==> src/rtl/lift_pkg.sv <==
// Shared definitions for the lift car controller: state encoding, direction
// constants and the timer width helper.
package lift_pkg;

  typedef enum logic [1:0] {
    ST_IDLE,
    ST_MOVE,
    ST_DOOR
  } state_t;

  localparam logic DIR_UP = 1'b1;
  localparam logic DIR_DN = 1'b0;

  // Bits needed to hold (max(a,b) - 1), never less than one.
  function automatic int unsigned timer_width(input int unsigned a, input int unsigned b);
    int unsigned m;
    m = (a > b) ? a : b;
    return (m < 2) ? 1 : $clog2(m);
  endfunction

endpackage

==> src/rtl/lift_tick_timer.sv <==
// Loadable down-counter advanced only on slowref ticks; saturates at zero
// and flags it. Used for both travel and door dwell timing.
module lift_tick_timer #(
  parameter int unsigned W = 4
) (
  input  logic         clk,
  input  logic         rst_n,
  input  logic         tick,
  input  logic         load,
  input  logic [W-1:0] load_val,
  output logic         zero
);

  logic [W-1:0] count;

  always_ff @(posedge clk or negedge rst_n) begin
    if (!rst_n) begin
      count <= '0;
    end else if (tick) begin
      if (load)
        count <= load_val;
      else if (count != '0)
        count <= count - 1'b1;
    end
  end

  assign zero = (count == '0);

endmodule

==> src/rtl/lift_car_ctrl.sv <==
// Single-car collective-scheduling lift controller. Optional macro
// LIFT_DOOR_HOLD_EN lets a same-direction hall call at the open floor hold the door.
module lift_car_ctrl
  import lift_pkg::*;
#(
  parameter int unsigned NFLOOR = 4,
  parameter int unsigned TRAVEL = 4,
  parameter int unsigned DOOR   = 6
) (
  input  logic                      clk,
  input  logic                      resetb,
  input  logic                      slowref,
  input  logic [NFLOOR-1:0]         req_up,
  input  logic [NFLOOR-1:0]         req_dn,
  output logic [NFLOOR-1:0]         clrup,
  output logic [NFLOOR-1:0]         clrdn,
  output logic [$clog2(NFLOOR)-1:0] floor,
  output logic                      dir,
  output logic                      moving,
  output logic                      door_open
);

  localparam int unsigned FW = $clog2(NFLOOR);
  localparam int unsigned TW = timer_width(TRAVEL, DOOR);
  localparam logic [TW-1:0] TRAVEL_LD = TW'(TRAVEL - 1);
  localparam logic [TW-1:0] DOOR_LD   = TW'(DOOR - 1);
  localparam logic [FW-1:0] TOP       = FW'(NFLOOR - 1);

  state_t            state, state_nxt;
  logic [FW-1:0]     floor_nxt, g;
  logic              dir_nxt;
  logic [NFLOOR-1:0] clrup_nxt, clrdn_nxt, any;
  logic              t_load, t_zero;
  logic [TW-1:0]     t_val;

  function automatic logic above(input logic [NFLOOR-1:0] r, input logic [FW-1:0] f);
    logic hit;
    hit = 1'b0;
    for (int unsigned i = 0; i < NFLOOR; i++)
      if (i > 32'(f) && r[i]) hit = 1'b1;
    return hit;
  endfunction

  function automatic logic below(input logic [NFLOOR-1:0] r, input logic [FW-1:0] f);
    logic hit;
    hit = 1'b0;
    for (int unsigned i = 0; i < NFLOOR; i++)
      if (i < 32'(f) && r[i]) hit = 1'b1;
    return hit;
  endfunction

  lift_tick_timer #(.W(TW)) u_timer (
    .clk      (clk),
    .rst_n    (resetb),
    .tick     (slowref),
    .load     (t_load),
    .load_val (t_val),
    .zero     (t_zero)
  );

  always_ff @(posedge clk or negedge resetb) begin
    if (!resetb) begin
      state <= ST_IDLE;
      floor <= '0;
      dir   <= DIR_UP;
      clrup <= '0;
      clrdn <= '0;
    end else begin
      state <= state_nxt;
      floor <= floor_nxt;
      dir   <= dir_nxt;
      clrup <= clrup_nxt;
      clrdn <= clrdn_nxt;
    end
  end

  always_comb begin
    state_nxt = state;
    floor_nxt = floor;
    dir_nxt   = dir;
    clrup_nxt = '0;
    clrdn_nxt = '0;
    t_load    = 1'b0;
    t_val     = TRAVEL_LD;
    g         = floor;
    any       = req_up | req_dn;
    if (slowref) begin
      unique case (state)
        ST_IDLE: begin
          if (req_up[floor]) begin
            state_nxt = ST_DOOR; clrup_nxt[floor] = 1'b1; dir_nxt = DIR_UP;
            t_load = 1'b1; t_val = DOOR_LD;
          end else if (req_dn[floor]) begin
            state_nxt = ST_DOOR; clrdn_nxt[floor] = 1'b1; dir_nxt = DIR_DN;
            t_load = 1'b1; t_val = DOOR_LD;
          end else if (above(any, floor)) begin
            state_nxt = ST_MOVE; dir_nxt = DIR_UP; t_load = 1'b1;
          end else if (below(any, floor)) begin
            state_nxt = ST_MOVE; dir_nxt = DIR_DN; t_load = 1'b1;
          end
        end
        ST_MOVE: begin
          // The stop decision is taken on the floor being arrived at, in the same tick.
          if (t_zero) begin
            if (dir == DIR_UP) begin
              if (floor == TOP) begin
                state_nxt = ST_IDLE;
              end else begin
                g = floor + 1'b1;
                floor_nxt = g;
                if (req_up[g]) begin
                  state_nxt = ST_DOOR; clrup_nxt[g] = 1'b1;
                  t_load = 1'b1; t_val = DOOR_LD;
                end else if (!above(any, g) && req_dn[g]) begin
                  state_nxt = ST_DOOR; clrdn_nxt[g] = 1'b1; dir_nxt = DIR_DN;
                  t_load = 1'b1; t_val = DOOR_LD;
                end else if (!above(any, g)) begin
                  state_nxt = ST_IDLE;
                end else begin
                  t_load = 1'b1;
                end
              end
            end else begin
              if (floor == '0) begin
                state_nxt = ST_IDLE;
              end else begin
                g = floor - 1'b1;
                floor_nxt = g;
                if (req_dn[g]) begin
                  state_nxt = ST_DOOR; clrdn_nxt[g] = 1'b1;
                  t_load = 1'b1; t_val = DOOR_LD;
                end else if (!below(any, g) && req_up[g]) begin
                  state_nxt = ST_DOOR; clrup_nxt[g] = 1'b1; dir_nxt = DIR_UP;
                  t_load = 1'b1; t_val = DOOR_LD;
                end else if (!below(any, g)) begin
                  state_nxt = ST_IDLE;
                end else begin
                  t_load = 1'b1;
                end
              end
            end
          end
        end
        ST_DOOR: begin
`ifdef LIFT_DOOR_HOLD_EN
          if (dir == DIR_UP && req_up[floor]) begin
            clrup_nxt[floor] = 1'b1; t_load = 1'b1; t_val = DOOR_LD;
          end else if (dir == DIR_DN && req_dn[floor]) begin
            clrdn_nxt[floor] = 1'b1; t_load = 1'b1; t_val = DOOR_LD;
          end else if (t_zero) begin
            state_nxt = ST_IDLE;
          end
`else
          if (t_zero) state_nxt = ST_IDLE;
`endif
        end
        default: state_nxt = ST_IDLE;
      endcase
    end
  end

  always_comb begin
    moving    = (state == ST_MOVE);
    door_open = (state == ST_DOOR);
  end

endmodule

==> config.mk <==
export PLATFORM = ihp-sg13g2
export DESIGN_NAME = lift_car_ctrl
export DESIGN_NICKNAME = d
export VERILOG_FILES = /design/src/rtl/lift_pkg.sv /design/src/rtl/lift_tick_timer.sv /design/src/rtl/lift_car_ctrl.sv
export SDC_FILE = /design/constraint.sdc
export NUM_CORES = 1
export LEC_CHECK = 0
export BUFFER_PORTS_ARGS = -buffer_cell sg13g2_buf_2
export CAP_MARGIN = 20
export CORE_AREA = 20 20 108 111
export DETAILED_ROUTE_END_ITERATION = 10
export DIE_AREA = 0 0 128 131
export GPL_ROUTABILITY_DRIVEN = 0
export MAX_ROUTING_LAYER = Metal4
export PLACE_DENSITY = 0.6
export SLEW_MARGIN = 20
export SYNTH_ARGS = -nofsm -noshare
export SYNTH_HDL_FRONTEND = slang
export SYNTH_SLANG_ARGS = --single-unit
==> constraint.sdc <==
create_clock -name clk -period 1.5 [get_ports clk]
set_input_delay 0.15 -clock clk [delete_from_list [all_inputs] [get_ports clk]]
set_output_delay 0.15 -clock clk [all_outputs]
set_load 0.02 [all_outputs]
==> results of run 1 <==
==> per-stage QoR <==
step / setup slack, ns / power (W) / util, % / std cells
3_3_place_gp: 0.138 / 0.00136 / 36.1 / 211
3_5_place_dp: 0.0952 / 0.00136 / 36.1 / 211
4_1_cts: 0.0829 / 0.00159 / 37.0 / 216
2_1_floorplan: 0.212 / 0.00118 / - / 176
5_1_grt: 0.0228 / 0.00168 / 37.6 / 222
6_report: 0.0844 / 0.00159 / 37.6 / 222
==> repair_timing <==
item / 4_1_cts / 5_1_grt
endpoints found under the setup margin: 0 / 2
hold endpoints to repair: 0 / 0
setup buffers: 0 / 6
hold buffers: 0 / 0
==> registers in the layout, summed over array words and instances, names as in the netlist <==
signal,count
state,2
dir,1
clrdn,4
floor,2
clrup,4
u_timer.count,3
==> routing by layer <==
layer,share of wire (%),global-route usage [%]
Metal5,0,-
Metal4,1.9,0.109
Metal2,50,11.1
Metal3,48,7.76
==> worst max-delay path, cell delays in order (launching register included) <==
cell      delay, ns
dfrbpq_1       0.30
mux4_1         0.36
inv_4          0.05
nand3b_1       0.13
a21oi_2        0.15
a221oi_1       0.11
buf_2          0.11
a21o_1         0.10
==> worst paths after layout <==
| kind | from | endpoint | slack (ns) | depth (start not counted) |
|---|---|---|---|---|
| worst max-delay path | floor[0] | state[1] | 0.08 | 7 |
| worst min-delay path | resetb | clrup[0] | 0.17 | 1 |
| worst max register to register | floor[0] | state[1] | 0.08 | 7 |
| worst min register to register | u_timer.count[1] | u_timer.count[1] | 0.39 | 2 |
| max in group asynchronous | resetb | clrdn[2] | 1.04 | 2 |
| min in group clk | slowref | clrup[2] | 0.21 | 3 |
==> cell families (layout without fill, tap and decap cells) <==
family,after synthesis,in the layout,share of synthesized area (%)
AOI/OAI and AO/OA,49,49,20.2
buffers and inverters,20,66,7.43
DFF,16,16,31.1
muxes,10,10,12.0
and+or+nand+nor,81,81,29.3
==> cell type report <==
type	instances	area, um^2
clock buffers	5	72.6
fillers	523	4760
inverters	12	72.6
multi-input cells	140	1550
flip-flops and latches	16	784
repair buffers	49	399
==> Yosys cell counts, drive strengths merged, types with 3 or more instances <==
cell type / count
o21ai: 19
nor2: 17
dfrbpq: 16
a21oi: 14
inv: 12
nand2b: 12
nand2: 10
a21o: 9
buf: 8
nor2b: 8
nor3: 7
mux4: 6
nand3: 6
nand4: 5
or2: 5
a22oi: 4
mux2: 4
nor4: 4
a221oi: 3
==> power by group through the flow <==
| stage | Combinational (W) | Sequential [W] | Clock [W] |
|---|---|---|---|
| floorplan | 0.000422 | 0.000760 | 0 |
| global placement | 0.000575 | 0.000784 | 0 |
| detailed placement | 0.000576 | 0.000784 | 0 |
| CTS | 0.000579 | 0.000778 | 0.000229 |
| global route | 0.000650 | 0.000787 | 0.000242 |
| finish | 0.000590 | 0.000778 | 0.000226 |
==> impl_metrics.ini, run 1 <==
[setup_path]
endpoint_kind = flop
path_class = flop to flop
critPathLaunchType = flop
crit_required_ns = 1.57
crit_fanout = 7
crit_arrival_ns = 1.49

[timing]
tns_ns = 0
rsz0062_at_grt = false
max_slew_margin_pct = 87.7
worst_hold_slack_ns = 0.169
finClkSkew_ns = 0.00829
hold_viol_final = 0
min_period_ns = 1.42
fin_crit_sh_pct = 94.4
final-setup-viol-count = 0
tightest_slew_ns = 0.308
slew_violations = 0
drv_fanout = 0
clock.fmax_mhz = 706

[layout]
final_cell_mix = buf_1 (25), buf_2 (24), o21ai_1 (19), nor2_1 (17), dfrbpq_1 (16)
layout_commonest_cell = buf_1
finalNetCount = 235
antenna_cells = 0
synthToLayoutAreaGrowth_pct = 14.2
layout.cell_area.non_filler_mm2 = 0.00287
drive_gt1_share_pct = 15.8

[power_and_ir_drop]
p_int_w = 0.00109
switching_share_pct = 31.9
peakVddDrop_v = 0.00392
power.density_mw_per_mm2 = 555
p_clk_share_pct = 14.2
combPwrFrac_pct = 37.0
p_sw_w = 0.000508
p_leak_nw = 304
p_seq_share_pct = 48.8

[die]
dieHeight_um = 131
design.die.area_mm2 = 0.0168
start_util_pct = 33.0
tapCellCount = 0
fp.coreArea_mm2 = 0.00764
die_x_um = 128
num_io_pins = 24
std_cell_rows = 23

[logic_synthesis]
synth_top_area_share_pct = 31.1
yosysWarnings = 1
avgSynthCellArea_um2 = 14.3
yosysTopAreaCell = dfrbpq_1
synth-seq-cells = 16
synth.net_count = 187
yosysUniqueCellTypes = 33
syn_area_mm2 = 0.00252
syn-instance-count = 176
synth-seq-area-share_pct = 31.1
synth-main-ff-cell = dfrbpq_1
yosys-top-cells-area = dfrbpq_1 (31%), mux4_1 (9.1%), o21ai_1 (6.8%)

[grt]
grt_pass1_vias = 1450
grt_pass1_wl_mm = 8.73
grt_usage_pct = 6.42
grt_max_degree = 9
antenna_found_initial = 0
gr-total-overflow = 0

[clock_network]
clock-sinks = 16
cts_inserted_buffers = 5
cts.repair.resized = 0
clkLatencyLatePin_ns = 0.19
cts_tree = built
cts_root_buf = buf_4
clk_path_buf_depth = 2
htree_levels = 2
path_clk_slew_ns = 0.04

[route]
drc = 0
drt-vias-per-instance = 6.42
first_iter_violations = 77
num_vias = 1425
postRouteWirelength_mm = 5.75
metal4WireLength_um = 112
ant_nets = 0
wl_metal2_mm = 2.86
first_pass_iters = 4
wl_metal3_mm = 2.77
wl_per_cell_um = 25.9

[placed_design]
place_area_mm2 = 0.00276
dp_hpwl_mm = 4.59
port_buffers = 23

[worst_hold_path]
min_path_type = input pin to asynchronous set/reset pin

[outcome]
status = complete, no violations

[job]
maxCapViolations = 0
(Power assumes the default switching activity.)
==> inputs of run 2 (changes only) <==
- CORE_AREA: 20 20 108 111 -> 20 20 98 121
- DIE_AREA: 0 0 128 131 -> 0 0 118 141
- PLACE_DENSITY: 0.6 -> 0.61
==> run 2 against run 1 <==
Clock skew fell by 0.0040 ns. Sequential share of layout area is 0.80 points higher. Cell area fell by 2.4%. Clock power fell by 5%. Global-route usage is 0.13 points higher. First-iteration DRC count grew 62%. Via count down 0.35%. Total power shrank 1.6%. Flip-flop and latch count stayed put. Fmax grew 5.4%. Largest power group unchanged.
==> impl_metrics.ini, run 2 (synthesized netlist as in run 1, its figures left out) <==
[route]
num_vias = 1420
first_iter_violations = 125
postRouteWirelength_mm = 5.47
first_pass_iters = 4
drc = 0
ant_nets = 0
drt-vias-per-instance = 6.70
wl_per_cell_um = 25.8

[clock_network]
cts_tree = built
cts_root_buf = buf_4
htree_levels = 2
cts_setup_buffers = 0
path_clk_slew_ns = 0.04
cts_inserted_buffers = 5
clkLatencyLatePin_ns = 0.18
clk_path_buf_depth = 2
clock-sinks = 16

[die]
die_x_um = 118
start_util_pct = 32.9
dieHeight_um = 141
design.die.area_mm2 = 0.0166
num_io_pins = 24
tapCellCount = 0
fp.coreArea_mm2 = 0.00764
std_cell_rows = 26

[layout]
layout_commonest_cell = buf_2
drive_gt1_share_pct = 17.5
finalNonFillerCells = 212
synthToLayoutAreaGrowth_pct = 11.5
finalNetCount = 225
multi_input_area_mm2 = 0.00155
regArea_um2 = 787
top_regs = clrdn: 4 flops, clrup: 4 flops, u_timer.count: 3 flops
antenna_cells = 0
fillerInstances = 522
final_cell_mix = buf_2 (24), o21ai_1 (19), nor2_1 (17), buf_1 (15), dfrbpq_1 (14)
final_util_pct = 36.7

[setup_path]
crit_fanout = 8
crit_arrival_ns = 1.41
critPathLaunchType = flop
cp_cell_sequence = buf_1 -> o21ai_1 -> a21o_2 -> nand3b_1 -> a21oi_2 -> a221oi_1 -> a21o_1
path_class = flop to flop
crit_required_ns = 1.57
endpoint_kind = flop
max_stage_delay_ns = 0.26
crit_buf_inv = 1
path_delay_family = compound AO/OA/AOI/OAI gates
crit_slowest_cell = dfrbpq_2

[timing]
worst_hold_slack_ns = 0.188
max_slew_margin_pct = 89.1
rsz0062_at_grt = false
finClkSkew_ns = 0.00426
min_period_ns = 1.34
tns_ns = 0
slew_violations = 0
clock.fmax_mhz = 744
drv_fanout = 0
tightest_slew_ns = 0.274
hold_viol_final = 0
fin_crit_sh_pct = 89.6
final-setup-viol-count = 0

[power_and_ir_drop]
peakVddDrop_v = 0.00192
p_clk_share_pct = 13.6
p_seq_share_pct = 49.7
power_w = 0.00157
combPwrFrac_pct = 36.7
power.density_mw_per_mm2 = 559
switching_share_pct = 31.5
p_int_w = 0.00108
p_leak_nw = 309
p_sw_w = 0.000494

[placed_design]
dp_cells = 207
port_buffers = 23
dp_hpwl_mm = 4.30

[grt]
antenna_found_initial = 0
grt_max_degree = 9
grt_pass1_wl_mm = 8.66
grt_usage_pct = 6.56
grt_pass1_vias = 1406
gr-total-overflow = 0

[outcome]
status = complete, no violations

[worst_hold_path]
min_path_type = input pin to asynchronous set/reset pin

[job]
maxCapViolations = 0
==> run 2: cell count changes in the layout (fill, tap and decap cells not counted) <==
| cell | change |
|---|---|
| buf_1 | -10 |
| dfrbpq_1 | -2 |
| dfrbpq_2 | +2 |
==> run 2: repair_timing <==
action / CTS / global route
setup endpoints to repair: 0 / 3
hold buffers: 0 / 0
gates resized for setup: 0 / 2
==> run 2: worst register-to-register path, stage by stage (launching register included) <==
cell,delay [ns]
dfrbpq_2,0.26
buf_1,0.17
o21ai_1,0.09
a21o_2,0.17
nand3b_1,0.08
a21oi_2,0.09
a221oi_1,0.24
a21o_1,0.12
==> run 2: final cells by class <==
class	count	area share, %
clock buffers	5	2.59
inverters	12	2.59
multi-input cells	140	55.1
flip-flops and latches	16	28.1
repair buffers	39	11.6
==> run 2: power by group through the flow <==
stage | logic, W | clock network (W) | registers, W
after floorplan | 0.000422 | 0 | 0.000760
after CTS | 0.000575 | 0.000221 | 0.000778
after global placement | 0.000576 | 0 | 0.000784
after detailed placement | 0.000573 | 0 | 0.000783
final | 0.000576 | 0.000214 | 0.000780
after global routing | 0.000631 | 0.000236 | 0.000792
==> run 2: stage by stage <==
stage | setup slack (ns) | instance area (um^2)
after floorplan | 0.212 | 2520
after global placement | 0.146 | 2730
after detailed placement | 0.0936 | 2730
after CTS | 0.0802 | 2800
after global routing | 0.0661 | 2810
final | 0.157 | 2810
==> run 2: per-layer routing <==
layer	global-route usage (%)	routed length, um
Metal2	12.7	2830
Metal5	-	0
Metal3	6.89	2440
Metal4	0	209
==> run 2: final timing paths <==
path                             startpoint          endpoint  slack (ns)  cells after the start
max                                floor[0]          state[1]        0.16                      7
min                                  resetb  u_timer.count[0]        0.19                      1
max reg2reg                        floor[0]          state[1]        0.16                      7
min reg2reg                u_timer.count[1]  u_timer.count[1]        0.39                      2
max in group asynchronous            resetb          clrup[1]        1.02                      2
min in group clk                    slowref  u_timer.count[0]        0.27                      4
==> inputs of run 3 (changes only) <==
- ABC_AREA: not set -> 1
- CORE_AREA: 20 20 98 121 -> 20 20 97 118
- DIE_AREA: 0 0 118 141 -> 0 0 117 138
- PLACE_DENSITY: 0.61 -> 0.62
==> run 3 against run 2 <==
Sequential power rose by 7.8%. Synthesized cell count rose by 18%. Largest power group is now combinational logic. Cell count rose by 26%. Count of clock-buffer cells in the layout did not move. Hold slack got worse by 0.021 ns.
==> impl_metrics.ini, run 3 <==
[outcome]
status = complete, no violations

[setup_path]
crit_fanout = 7
crit_arrival_ns = 1.50
worstSetupPathDepth = 13
worstSetupStartpoint = floor[0]
crit_required_ns = 1.57
r2r_end = u_timer.count[1]
crit_buf_inv = 2
max_stage_delay_ns = 0.24
path_delay_family = simple AND/OR/NAND/NOR gates
critPathLaunchType = flop
r2r_setup_slack_ns = 0.07
r2r-start = floor[0]
crit_top_cell = nand2_2
r2r_cells = 13
endpoint_kind = flop
path_class = flop to flop
cp_cell_sequence = nand2_2 -> buf_8 -> nand2_2 -> o21ai_1 -> nand3b_1 -> a21oi_2 -> nand2b_1 -> nand2_2 -> nand2_2 -> nor2_2 -> inv_2 -> nand2_2 -> nand2_1
crit_slowest_cell = dfrbpq_2
endpoint = u_timer.count[1]

[logic_synthesis]
syn_area_mm2 = 0.00239
yosysUniqueCellTypes = 25
synth-seq-cells = 16
yosysTopAreaCell = dfrbpq_1
synth-main-ff-cell = dfrbpq_1
synth.net_count = 218
syn-instance-count = 207
synthMostInstantiatedCell = nand2_1
yosys-top-cells-area = dfrbpq_1 (33%), nand2_1 (15%), o21ai_1 (9.1%)
avgSynthCellArea_um2 = 11.6
synth-seq-area-share_pct = 32.8
synthTopCellsByCount = nand2_1 (50), nor2_1 (25), o21ai_1 (24)
synth_top_area_share_pct = 32.8
yosysWarnings = 1

[power_and_ir_drop]
p_int_w = 0.00151
p_sw_w = 0.00116
combPwrFrac_pct = 60.3
p_seq_share_pct = 31.5
switching_share_pct = 43.5
power.density_mw_per_mm2 = 899
p_leak_nw = 275
peakVddDrop_v = 0.0119
p_clk_share_pct = 8.2

[layout]
final_util_pct = 40.9
finalNonFillerCells = 267
final_cell_mix = nand2_1 (43), buf_1 (32), o21ai_1 (24), buf_2 (23), nor2_1 (22)
top_regs = clrdn: 4 flops, clrup: 4 flops, u_timer.count: 3 flops
layout_commonest_cell = nand2_1
drive_gt1_share_pct = 24.7
synthToLayoutAreaGrowth_pct = 24.2
antenna_cells = 0
finalNetCount = 280

[route]
num_vias = 1542
drc = 0
wl_per_cell_um = 19.6
postRouteWirelength_mm = 5.22
drt-vias-per-instance = 5.78
first_iter_violations = 89
first_pass_iters = 4
ant_nets = 0

[job]
maxCapViolations = 0

[timing]
rsz0062_at_grt = true
clock.fmax_mhz = 700
max_slew_margin_pct = 88.8
hold_viol_final = 0
tns_ns = 0
fin_crit_sh_pct = 95.2
finClkSkew_ns = 0.00212
min_period_ns = 1.43
drv_fanout = 0
final-setup-viol-count = 0
slew_violations = 0
tightest_slew_ns = 0.282

[clock_network]
cts_tree = built
clk_path_buf_depth = 2
htree_levels = 2
clkLatencyLatePin_ns = 0.18
cts_inserted_buffers = 5
clock-sinks = 16
path_clk_slew_ns = 0.04
cts_root_buf = buf_4
hold_buffers = 0

[grt]
grt_pass1_vias = 1454
grt_usage_pct = 6.35
gr-total-overflow = 0
grt_pass1_wl_mm = 8.40
antenna_found_initial = 0
grt_max_degree = 9

[die]
fp.coreArea_mm2 = 0.00726
std_cell_rows = 25
dieHeight_um = 138
die_x_um = 117
design.die.area_mm2 = 0.0161
tapCellCount = 0
start_util_pct = 32.9
num_io_pins = 24

[worst_hold_path]
min_path_type = input pin to asynchronous set/reset pin

[placed_design]
dp_hpwl_mm = 4.15
port_buffers = 23
dp_cells = 244
-- run 3: cell count changes after synthesis, sizes merged, moves of 9 or more --
cell,previous run,this run
nor2,17,29
a21o,9,0
nand2,10,60
inv,12,25
-- run 3: kinds of logic (layout without fill, tap and decap cells) --
| family | count (synthesis) | count (layout) | share of synthesized area (%) |
|---|---|---|---|
| AND/OR/NAND/NOR | 121 | 121 | 42.2 |
| flip-flops | 16 | 16 | 32.8 |
| buffers and inverters | 27 | 87 | 7.59 |
| XOR/XNOR | 3 | 3 | 1.82 |
| AO/OA/AOI/OAI | 40 | 40 | 15.6 |
-- run 3: worst min-delay path by stage --
| stage | cells past startpoint | startpoint | end | slack (ns) |
|---|---|---|---|---|
| after floorplan | 0 | resetb | clrdn[0] | 0.25 |
| after global placement | 2 | u_timer.count[2] | u_timer.count[2] | 0.30 |
| after detailed placement | 2 | u_timer.count[2] | u_timer.count[2] | 0.30 |
| after CTS | 1 | resetb | u_timer.count[0] | 0.16 |
| after global routing | 1 | resetb | clrup[3] | 0.16 |
| final | 1 | resetb | u_timer.count[0] | 0.17 |
-- run 3: layout make-up --
| type | instances | area [um^2] |
|---|---|---|
| clock buffer | 5 | 72.6 |
| fill | 498 | 4290 |
| inverter | 25 | 154 |
| multi-input combinational | 164 | 1470 |
| sequential | 16 | 787 |
| timing repair buffer | 57 | 488 |
-- run 3: per-layer routing --
metal	track usage (%)	up-vias	wire length, um
Metal2	13.0	689	3020
Metal4	0.0582	0	211
Metal1	-	806	-
Metal5	-	-	0
Metal3	6.08	47	1990
-- run 3: repair_timing --
action	in CTS	in global routing
gates resized for setup	2	15
setup buffers	1	17
pin swaps	1	16
endpoints found under the setup margin	2	5
gates cloned	0	0
-- run 3: worst reg2reg max path, stage delays in order (launching register included) --
cell and delay [ns]:
dfrbpq_2 0.24, nand2_2 0.11, buf_8 0.10, nand2_2 0.06, o21ai_1 0.09, nand3b_1 0.20
a21oi_2 0.11, nand2b_1 0.08, nand2_2 0.06, nand2_2 0.06, nor2_2 0.09, inv_2 0.05
nand2_2 0.03, nand2_1 0.04
-- run 3: power by group through the flow --
stage / logic, W / registers [W] / clock network, W
detailed placement: 0.00135 / 0.000844 / 0
global route: 0.00178 / 0.000854 / 0.000248
floorplan: 0.000969 / 0.000844 / 0
finish: 0.00161 / 0.000841 / 0.000219
global placement: 0.00136 / 0.000842 / 0
CTS: 0.00137 / 0.000843 / 0.000229
-- run 3: metrics by stage --
stage	setup WS, ns	hold slack (ns)	power (W)	area [um^2]
floorplan	0.0836	0.247	0.00181	2390
detailed placement	-0.0738	0.299	0.00220	2690
global route	-0.0172	0.160	0.00288	2970
CTS	0.0212	0.161	0.00244	2770
global placement	-0.0542	0.299	0.00220	2690
finish	0.0722	0.166	0.00267	2970
